File: config.mk
export PLATFORM = asap7
export DESIGN_NAME = weight_stream_bram
export DESIGN_NICKNAME = d
export VERILOG_FILES = /design/src/rtl/weight_bram_pkg.sv /design/src/rtl/sdp_bram.sv /design/src/rtl/weight_stream_bram.sv
export SDC_FILE = /design/constraint.sdc
export NUM_CORES = 1
export LEC_CHECK = 0
export BUFFER_PORTS_ARGS = -buffer_cell BUFx2_ASAP7_75t_R
export CAP_MARGIN = 10
export CORE_ASPECT_RATIO = 0.7
export CORE_MARGIN = 1
export CORE_UTILIZATION = 40
export CORNER = TC
export DETAILED_ROUTE_END_ITERATION = 6
export PLACE_DENSITY = 0.62
export SLEW_MARGIN = 20
export SYNTH_ARGS = -nofsm -noshare
export SYNTH_HDL_FRONTEND = slang
export SYNTH_SLANG_ARGS = --single-unit
File: constraint.sdc
# times in ps, capacitances in fF
create_clock -name CLK -period 470 [get_ports CLK]
set_clock_uncertainty 20 [all_clocks]
set_input_delay 47 -clock CLK [delete_from_list [all_inputs] [get_ports CLK]]
set_output_delay 47 -clock CLK [all_outputs]
set_load 2 [all_outputs]
File: src/rtl/weight_bram_pkg.sv
// Shared constants and FSM state encoding for the weight streaming RAM.
package weight_bram_pkg;

  localparam int DATA_W_DEF = 16;
  localparam int DEPTH_DEF  = 28;
  localparam int ADDR_W_DEF = 5;

  typedef enum logic [1:0] {
    ST_IDLE  = 2'b00,
    ST_BURST = 2'b01,
    ST_DRAIN = 2'b10
  } state_t;

endpackage

File: src/rtl/sdp_bram.sv
// Simple dual-port RAM: one write port, one registered read port.
// Array is never reset so contents survive RST_N.
module sdp_bram #(
  parameter int    DATA_W    = 16,
  parameter int    DEPTH     = 28,
  parameter int    ADDR_W    = 5,
  parameter string INIT_FILE = "weight.txt"
) (
  input  logic              clk,
  input  logic              wr_en,
  input  logic [ADDR_W-1:0] wr_addr,
  input  logic [DATA_W-1:0] wr_data,
  input  logic              rd_en,
  input  logic [ADDR_W-1:0] rd_addr,
  output logic [DATA_W-1:0] rd_data
);

  logic [DATA_W-1:0] mem [0:DEPTH-1];

  // Write port
  always_ff @(posedge clk) begin
    if (wr_en) mem[wr_addr] <= wr_data;
  end

  // Synchronous read port
  always_ff @(posedge clk) begin
    if (rd_en) rd_data <= mem[rd_addr];
  end

endmodule

File: src/rtl/weight_stream_bram.sv
// Weight store with a load port and a burst read stream behind a
// two-entry skid buffer (DO register plus one skid slot).
module weight_stream_bram
  import weight_bram_pkg::*;
#(
  parameter int    DATA_W    = DATA_W_DEF,
  parameter int    DEPTH     = DEPTH_DEF,
  parameter int    ADDR_W    = ADDR_W_DEF,
  parameter string INIT_FILE = "weight.txt"
) (
  input  logic              CLK,
  input  logic              RST_N,
  input  logic              WR_EN,
  input  logic [ADDR_W-1:0] WR_ADDR,
  input  logic [DATA_W-1:0] WR_DATA,
  output logic              WR_ERR,
  input  logic              START,
  input  logic [ADDR_W-1:0] BASE,
  input  logic [ADDR_W:0]   LEN,
  output logic              BUSY,
  output logic [DATA_W-1:0] DO,
  output logic              DO_VALID,
  input  logic              DO_READY,
  output logic              DO_LAST
);

  localparam logic [ADDR_W:0]   DEPTH_C   = (ADDR_W+1)'(DEPTH);
  localparam logic [ADDR_W-1:0] LAST_ADDR = ADDR_W'(DEPTH-1);

  state_t            state;
  logic [ADDR_W-1:0] rd_addr;
  logic [ADDR_W:0]   remain;
  logic              rd_v;
  logic              rd_last;
  logic [DATA_W-1:0] rd_data;
  logic              skid_v;
  logic              skid_last;
  logic [DATA_W-1:0] skid_data;

  logic       wr_ok;
  logic       start_ok;
  logic       xfer;
  logic       load_out;
  logic       issue;
  logic [1:0] occ;

  // Request qualification and read-issue flow control. A read is issued
  // only if, after this edge, at most one word sits in DO/skid, so the
  // word returning next cycle always has a slot even if DO_READY drops.
  always_comb begin
    wr_ok    = WR_EN && (state == ST_IDLE) && ({1'b0, WR_ADDR} < DEPTH_C);
    start_ok = START && (state == ST_IDLE) && (LEN != '0) && ({1'b0, BASE} < DEPTH_C);
    xfer     = DO_VALID && DO_READY;
    load_out = !DO_VALID || DO_READY;
    occ      = 2'(DO_VALID) + 2'(skid_v) + 2'(rd_v);
    issue    = (state == ST_BURST) && (occ <= (2'(xfer) + 2'd1));
  end

  sdp_bram #(
    .DATA_W   (DATA_W),
    .DEPTH    (DEPTH),
    .ADDR_W   (ADDR_W),
    .INIT_FILE(INIT_FILE)
  ) u_ram (
    .clk    (CLK),
    .wr_en  (wr_ok),
    .wr_addr(WR_ADDR),
    .wr_data(WR_DATA),
    .rd_en  (issue),
    .rd_addr(rd_addr),
    .rd_data(rd_data)
  );

  // Burst FSM with address/length counters and write-reject flag
  always_ff @(posedge CLK or negedge RST_N) begin
    if (!RST_N) begin
      state   <= ST_IDLE;
      BUSY    <= 1'b0;
      rd_addr <= '0;
      remain  <= '0;
      rd_v    <= 1'b0;
      rd_last <= 1'b0;
      WR_ERR  <= 1'b0;
    end else begin
      WR_ERR  <= WR_EN && !wr_ok;
      rd_v    <= issue;
      rd_last <= issue && (remain == (ADDR_W+1)'(1));
      case (state)
        ST_IDLE: begin
          if (start_ok) begin
            state   <= ST_BURST;
            BUSY    <= 1'b1;
            rd_addr <= BASE;
            remain  <= LEN;
          end
        end
        ST_BURST: begin
          if (issue) begin
            rd_addr <= (rd_addr == LAST_ADDR) ? '0 : rd_addr + 1'b1;
            remain  <= remain - 1'b1;
            if (remain == (ADDR_W+1)'(1)) state <= ST_DRAIN;
          end
        end
        ST_DRAIN: begin
          if (xfer && DO_LAST) begin
            state <= ST_IDLE;
            BUSY  <= 1'b0;
          end
        end
        default: begin
          state <= ST_IDLE;
          BUSY  <= 1'b0;
        end
      endcase
    end
  end

  // Output register plus skid slot; skid only fills while DO is stalled
  always_ff @(posedge CLK or negedge RST_N) begin
    if (!RST_N) begin
      DO        <= '0;
      DO_VALID  <= 1'b0;
      DO_LAST   <= 1'b0;
      skid_v    <= 1'b0;
      skid_last <= 1'b0;
      skid_data <= '0;
    end else if (load_out) begin
      if (skid_v) begin
        DO        <= skid_data;
        DO_VALID  <= 1'b1;
        DO_LAST   <= skid_last;
        skid_v    <= rd_v;
        skid_data <= rd_data;
        skid_last <= rd_last;
      end else if (rd_v) begin
        DO       <= rd_data;
        DO_VALID <= 1'b1;
        DO_LAST  <= rd_last;
      end else begin
        DO_VALID <= 1'b0;
        DO_LAST  <= 1'b0;
      end
    end else if (rd_v) begin
      skid_data <= rd_data;
      skid_last <= rd_last;
      skid_v    <= 1'b1;
    end
  end

endmodule

==> key figures, run 1 <==
Yosys
  • Post-Syn Area: 344.3 µm²
  • #FFs+latches synth: just over 500
  • Yosys top cell area share: 39.30%
  • Synth Warn #: 1
  • Syn_area_per_cell: 0.1313 µm²
  • Post-synthesis async set-or-reset flop share: 10.25%
  • Netlist cell types: 38
  • Top_reg_cell synth: DFFHQNx1
  • Post-Syn Instances: 2,622
  • Synth area leader: DFFHQNx1
  • Sequential fraction of the synthesis area: 45.13%
  • Top cells by area, synth: DFFHQNx1 (39%), AO21x1 (15%), NOR2x1 (10%), DFFASRHQNx1 (5.8%), AND2x2 (5.5%)

Clocking
  • CTS Sinks: between 500 and 600
  • Htree depth: 1
  • CTS Buffer Depth: 3
  • Post_cts resized: 0
  • CTS root buffer: BUFx8
  • Clk slew on worst S/H paths: about 20 ps
  • CTS tree: done
  • Setup Buffers After CTS: 0
  • CTS Hold Bufs: 57
  • Num CTS Buffers: 26
  • Skew-Pair Late Insertion Delay: 102 ps

Hold path
  • Hold EP: u_ram.mem[1][14]$_DFFE_PP_
  • Hold WC Path Type: in2reg
  • Hold depth: 2
  • Worst hold start: WR_DATA[14]

Timing
  • Max_slew headroom: 19.79%
  • Max Clock Freq: 2080 MHz
  • Slew @ Worst Pin: between 200 and 300 ps
  • Unrepaired setup endpoints after global routing: no
  • Tcrit/Tclk final: 102.3%
  • Setup ws final: -10.81 ps
  • Setup TNS: -17.29 ps
  • Final Max Tran Viols: 0
  • Tmin final: 480.8 ps
  • Final Hold Vio Count: 0
  • Final setup viols: 4

Floorplan
  • Initial Util: 40.49%
  • Die Height: approximately 27 µm
  • Ports: 57
  • Die width: 37.07 µm
  • Total core area: between 800 and 900 µm²
  • Total Die Area: ~980 µm²
  • FP Rows: 90

Critical path
  • Reg-to-Reg End: u_ram.rd_data[1]$_DFFE_PP_
  • Reg-to-reg setup timing slack: -11 ps
  • Element type at the critical path end: register
  • Arr. time, crit path: 545 ps
  • Crit Path Max Fanout: 138
  • Worst r2r src: rd_addr[0]$_DFFE_PN0P_
  • Startpoint Class: register
  • Crit Path Class: reg2reg
  • R2R cell count: 8
  • Data required time of the worst path: 535 ps

Global routing
  • Vias in the first global route: 20,230
  • GR Util All Layers: 9.868%
  • Grt total ovfl: 0
  • First-pass GRT wire length: ~12,000 µm
  • Pin count of the biggest net entering global routing: 223

Run status
  • Status: complete, but fails checks
  • Failing checks: setup timing

Place
  • Cell count after placement: 2,772
  • Routability cong.: 0.5762
  • Hpwl dp: approximately 5300 µm
  • IO buf count: 56

Route
  • Detail Route Antenna Nets: 0
  • Routed vias: 23,490
  • Initial DRC Count: 604
  • Pre-Repair DR Iteration Count: 4
  • Final wirelength: between 8000 and 9000 µm
  • DRC viols: 0
  • M4 Wirelength: about 960 µm
  • Drt wl/cell: about 2.9 µm
  • M3 WL: 3577 µm
  • Wl on M2: 3697 µm
  • Drt via density: 8.165

Final layout
  • Nets: 2,669
  • Ant. Diodes: 0
  • Area occupied by multi-input gates: about 170 µm²
  • Synth-to-Final Area Change: 4.633%
  • Share of layout cells above drive strength 1: 25.50%
  • Filler instances: 3,846
  • End-of-flow core utilization: a little over two fifths
  • Non-Filler Instances: 2,877
  • Commonest non-fill, non-tap cell in the layout: AO21x1
  • Reg area: 155.4 µm²
  • Commonest non-fill, non-tap cells in the layout: AO21x1 (604), DFFHQNx1 (464), NOR2x1 (392), AND2x2 (218), NAND2x1 (144)

Pwr
  • Pwr Density: ~14,000 mW/mm²
  • Maximum vdd drop: approximately 6000 µV
  • Leak: 0.3325 µW

Job
  • Max-Cap Viols: 0
==> worst max-delay path, stage by stage, from the launching register on <==
cell	delay, ps
DFFASRHQNx1	83
BUFx24	44
BUFx24	39
AND2x2	65
AO21x1	32
AO221x1	35
AOI21x1	15
OR3x1	22
OA211x2	29
==> flip-flops by register name, indices dropped and copies added (netlist names), 2 cells and up <==
name and flops:
u_ram.rd_data 16, skid_data 16, rd_addr 5, remain 6
state 2, DO 16, u_ram.mem 448
==> synth_stat cells (4+ instances only) <==
cell type	count
AND2x2	218
AND2x4	6
AND3x1	23
AO21x1	604
AO21x2	10
AO221x1	31
AO222x2	12
AO22x1	12
AO33x2	4
AOI21x1	24
AOI22x1	16
BUFx2	194
BUFx3	34
BUFx6f	7
DFFASRHQNx1	53
DFFHQNx1	464
INVx1	103
NAND2x1	144
NOR2x1	392
OA211x2	71
OA21x2	116
OA22x2	12
OAI21x1	17
OR2x2	6
OR3x1	21
OR4x1	8
==> cell families (layout without fill, tap and decap cells) <==
| family | count (synthesis) | in the layout | synth area share, % |
|---|---|---|---|
| and+or+nand+nor | 826 | 826 | 21.20 |
| AOI/OAI and AO/OA | 938 | 938 | 27.04 |
| buffers and inverters | 340 | 317 | 6.610 |
| DFF | 517 | 517 | 45.13 |
| other | 1 | 53 | 0.01270 |
==> worst max path at each step <==
stage	start	end	depth (start not counted)
final	rd_addr[0]$_DFFE_PN0P_	u_ram.rd_data[1]$_DFFE_PP_	8
after CTS	rd_addr[0]$_DFFE_PN0P_	u_ram.rd_data[1]$_DFFE_PP_	7
after detailed placement	rd_addr[0]$_DFFE_PN0P_	u_ram.rd_data[1]$_DFFE_PP_	7
after floorplan	rd_v$_DFF_PN0_	rd_addr[2]$_DFFE_PN0P_	7
after global placement	rd_addr[0]$_DFFE_PN0P_	u_ram.rd_data[1]$_DFFE_PP_	7
after global routing	rd_addr[0]$_DFFE_PN0P_	u_ram.rd_data[8]$_DFFE_PP_	8
==> metal layers <==
metal / track usage (%) / part of all wire [%] / vias up
M7: 0 / 0 / -
M6: 0 / 0 / 0
M5: 0.9908 / 1.4 / 0
M4: 2.182 / 11 / 93
M3: 17.86 / 43 / 1494
M2: 27.18 / 44 / 13150
M1: - / - / 8759
==> power by group <==
part	internal (µW)	switching, µW
Sequential	1910	254
Clock	467	453
Combinational	966	989
==> metrics by stage <==
step / setup WS (ps) / total power (µW) / instance area, µm² / hold slack, ps
after CTS: 83.40 / 5021 / 359.8 / 0.6123
after detailed placement: 84.30 / 4116 / 344.7 / 37.05
after global placement: 86.83 / 4101 / 344.7 / 36.70
after floorplan: 140.5 / 3821 / 346.6 / 5.837
after global routing: 0.5723 / 5176 / 360.2 / 1.045
final: -10.81 / 5038 / 360.2 / 0.7926
==> layout make-up <==
type,count,area share [%]
Multi-Input combinational cell,1764,46.11
Sequential cell,517,43.14
Timing Repair Buffer,165,3.954
Clock buffer,41,2.890
Tap cell,226,1.829
Inverter,105,1.295
Tie cell,53,0.6435
Clock inverter,6,0.1457
No activity file was read; power rests on OpenSTA's default activity.
==> inputs of run 2 (changes only) <==
--- a/config.mk
+++ b/config.mk
@@ -9,10 +9,10 @@
 export CAP_MARGIN = 10
 export CORE_ASPECT_RATIO = 0.7
 export CORE_MARGIN = 1
-export CORE_UTILIZATION = 40
+export CORE_UTILIZATION = 45
 export CORNER = TC
 export DETAILED_ROUTE_END_ITERATION = 6
-export PLACE_DENSITY = 0.62
+export PLACE_DENSITY = 0.68
 export SLEW_MARGIN = 20
 export SYNTH_ARGS = -nofsm -noshare
 export SYNTH_HDL_FRONTEND = slang
==> constraint.sdc (replaced) <==
# times in ps, capacitances in fF
create_clock -name CLK -period 470 [get_ports CLK]
set_clock_uncertainty 20 [all_clocks]
set_input_delay 47 -clock CLK [delete_from_list [all_inputs] [get_ports CLK]]
set_output_delay 47 -clock CLK [all_outputs]
set_load 10 [all_outputs]
==> run 2 against run 1 <==
The run now ends clean. Sequential share of layout area fell by 0.087 points. Flip-flop and latch count did not move. Combinational power rose by 3%. Core utilization rose by 5.3 points. Worst hold slack improved by 2.4 ps. Non-clock buffer count fell by 2. Cell area rose by 0.20%. Clock-buffer cell count rose by 2. Die area fell by 10%. Routed wire length fell by 5.3%. Largest power group unchanged.
==> key figures, run 2 (synthesized netlist as in run 1, its figures left out) <==
Final layout
  • Max reg flops: 448
  • End-of-flow core utilization: between 40 and 50%
  • Share of layout cells above drive strength 1: 25.47%
  • Non-Filler Instances: about 2,900
  • Synth-to-Final Area Change: 4.845%
  • Commonest non-fill, non-tap cell in the layout: AO21x1
  • Commonest non-fill, non-tap cells in the layout: AO21x1 (604), DFFHQNx1 (464), NOR2x1 (392), AND2x2 (215), NAND2x1 (144)
  • Ant. Diodes: 0
  • Nets: 2,667
  • Most flops, register: u_ram.mem

Global routing
  • Grt total ovfl: 0
  • Vias in the first global route: a little over 20,000
  • First-pass GRT wire length: 11,720 µm
  • GR Util All Layers: a little over a tenth
  • Pin count of the biggest net entering global routing: 223

Floorplan
  • Die Height: 25.14 µm
  • Initial Util: 45.47%
  • Die width: 35.06 µm
  • Total core area: 757.2 µm²
  • Total Die Area: 881.5 µm²
  • Ports: 57
  • FP Rows: 85

Timing
  • Slew @ Worst Pin: 265.3 ps
  • Final Hold Vio Count: 0
  • Max_slew headroom: 17.09%
  • Unrepaired setup endpoints after global routing: no
  • Max Clock Freq: 2300 MHz
  • Setup ws final: around 35 ps
  • Final Max Tran Viols: 0
  • Setup TNS: 0 ps
  • Tmin final: 434.8 ps
  • Tcrit/Tclk final: 92.52%
  • Final setup viols: 0

Pwr
  • Sequential power share: a little over two fifths
  • Pwr Total: just over 5000 µW
  • Comb pwr share: 39.4%
  • Clk pwr share: 18.4%
  • Switching power share of the total: between 30 and 40%
  • Leak: approximately 0.33 µW
  • Pwr Density: ~14,000 mW/mm²
  • Internal cell power: 3360 µW
  • Maximum vdd drop: 5656 µV
  • Net Switching: 1736 µW

Route
  • Routed vias: around 23,000
  • Final wirelength: 7900 µm
  • DRC viols: 0
  • Detail Route Antenna Nets: 0
  • Pre-Repair DR Iteration Count: 4
  • Initial DRC Count: 632
  • Drt wl/cell: 2.759 µm
  • Drt via density: 8.161

Critical path
  • Crit Path Class: reg2reg
  • Crit Path Max Fanout: 19
  • Critical path origin: rd_v$_DFF_PN0_
  • R2R cell count: 9
  • Critical-path cell list: OA31x2, OR2x2, NAND2x1, INVx2, AOI21x1, AOI211x1, BUFx2, AO21x1, OAI21x1
  • Reg-to-reg setup timing slack: around 35 ps
  • Element type at the critical path end: register
  • Arr. time, crit path: 497 ps
  • Reg-to-Reg End: remain[2]$_DFFE_PN0P_
  • Data required time of the worst path: 532 ps
  • Max incr delay on CP: 93 ps
  • Worst r2r src: rd_v$_DFF_PN0_
  • Startpoint Class: register
  • Crit-path slowest cell: AOI21x1
  • Critical Path End: remain[2]$_DFFE_PN0P_

Clocking
  • Clk slew on worst S/H paths: 18 ps
  • Num CTS Buffers: 26
  • Skew-Pair Late Insertion Delay: 102 ps
  • CTS root buffer: BUFx8
  • CTS tree: done
  • CTS Sinks: 517
  • Htree depth: 1
  • CTS Buffer Depth: 3

Run status
  • Status: finished, final reports clean

Hold path
  • Hold WC Path Type: in2reg

Place
  • Cell count after placement: roughly 2,800
  • Routability cong.: 0.5714
  • Hpwl dp: 4928 µm
  • IO buf count: 56
  • Post-Place Setup Slack: 59.57 ps

Job
  • Max-Cap Viols: 0
## run 2: cell types whose count changed in the layout (fill, tap and decap cells not counted), sizes merged
cell	change
INV	-1
## run 2: worst min path at each step
stage / endpoint / startpoint / slack (ps) / depth (start not counted)
2_1_floorplan: BUSY$_DFFE_PN0P_ / RST_N / 6 / 0
3_3_place_gp: skid_data[8]$_DFFE_PN0P_ / skid_data[8]$_DFFE_PN0P_ / 37 / 1
3_5_place_dp: skid_data[6]$_DFFE_PN0P_ / skid_data[6]$_DFFE_PN0P_ / 37 / 1
4_1_cts: remain[0]$_DFFE_PN0P_ / LEN[0] / 0.04 / 6
5_1_grt: rd_addr[3]$_DFFE_PN0P_ / BASE[3] / 1 / 6
6_report: u_ram.mem[11][5]$_DFFE_PP_ / WR_DATA[5] / 3 / 2
## run 2: layer usage
metal / routed length [µm] / up-vias / track usage, %
M1: - / 8756 / -
M2: 3333 / 13010 / 28.19
M3: 3469 / 1479 / 18.90
M4: 983 / 117 / 2.908
M5: 114 / 0 / 1.096
M6: 0 / 0 / 0
M7: 0 / - / 0
## run 2: worst max-delay path: cells and delay by family, from the launching register on
kind	cells	cell delay, ps
AOI/OAI and AO/OA	5	201
DFF	1	81
buffers and inverters	2	63
and+or+nand+nor	2	45
## run 2: area by class of cell
| cell class | instances | area, µm² |
|---|---|---|
| Timing Repair Buffer | 163 | 14.77 |
| Multi-Input combinational cell | 1764 | 166.3 |
| Clock inverter | 5 | 0.3645 |
| Clock buffer | 43 | 10.98 |
| Inverter | 105 | 4.666 |
| Tie cell | 53 | 2.318 |
| Fill cell | 3516 | 396.2 |
| Sequential cell | 517 | 155.4 |
| Tap cell | 213 | 6.211 |
## run 2: power groups by stage
| stage | registers (µW) | clock network (µW) | logic, µW |
|---|---|---|---|
| after floorplan | 2160 | 0 | 1720 |
| after global placement | 2200 | 0 | 1940 |
| after detailed placement | 2200 | 0 | 1950 |
| after CTS | 2150 | 939 | 1970 |
| after global routing | 2170 | 977 | 2090 |
| final | 2150 | 937 | 2010 |
## run 2: per-stage QoR
step                cell area (µm²)  hold WS (ps)
finish                        361.0         3.223
global route                  361.0         1.357
CTS                           358.8       0.03876
detailed placement            343.8         37.41
global placement              343.8         36.77
floorplan                     346.6         5.837
## run 2: repair_timing
| item | in CTS | in global routing |
|---|---|---|
| hold buffers | 50 | 7 |
| hold endpoints to repair | 218 | 31 |
| setup buffers | 0 | 1 |
| endpoints found under the setup margin | 0 | 12 |
| gates resized for setup | 0 | 3 |
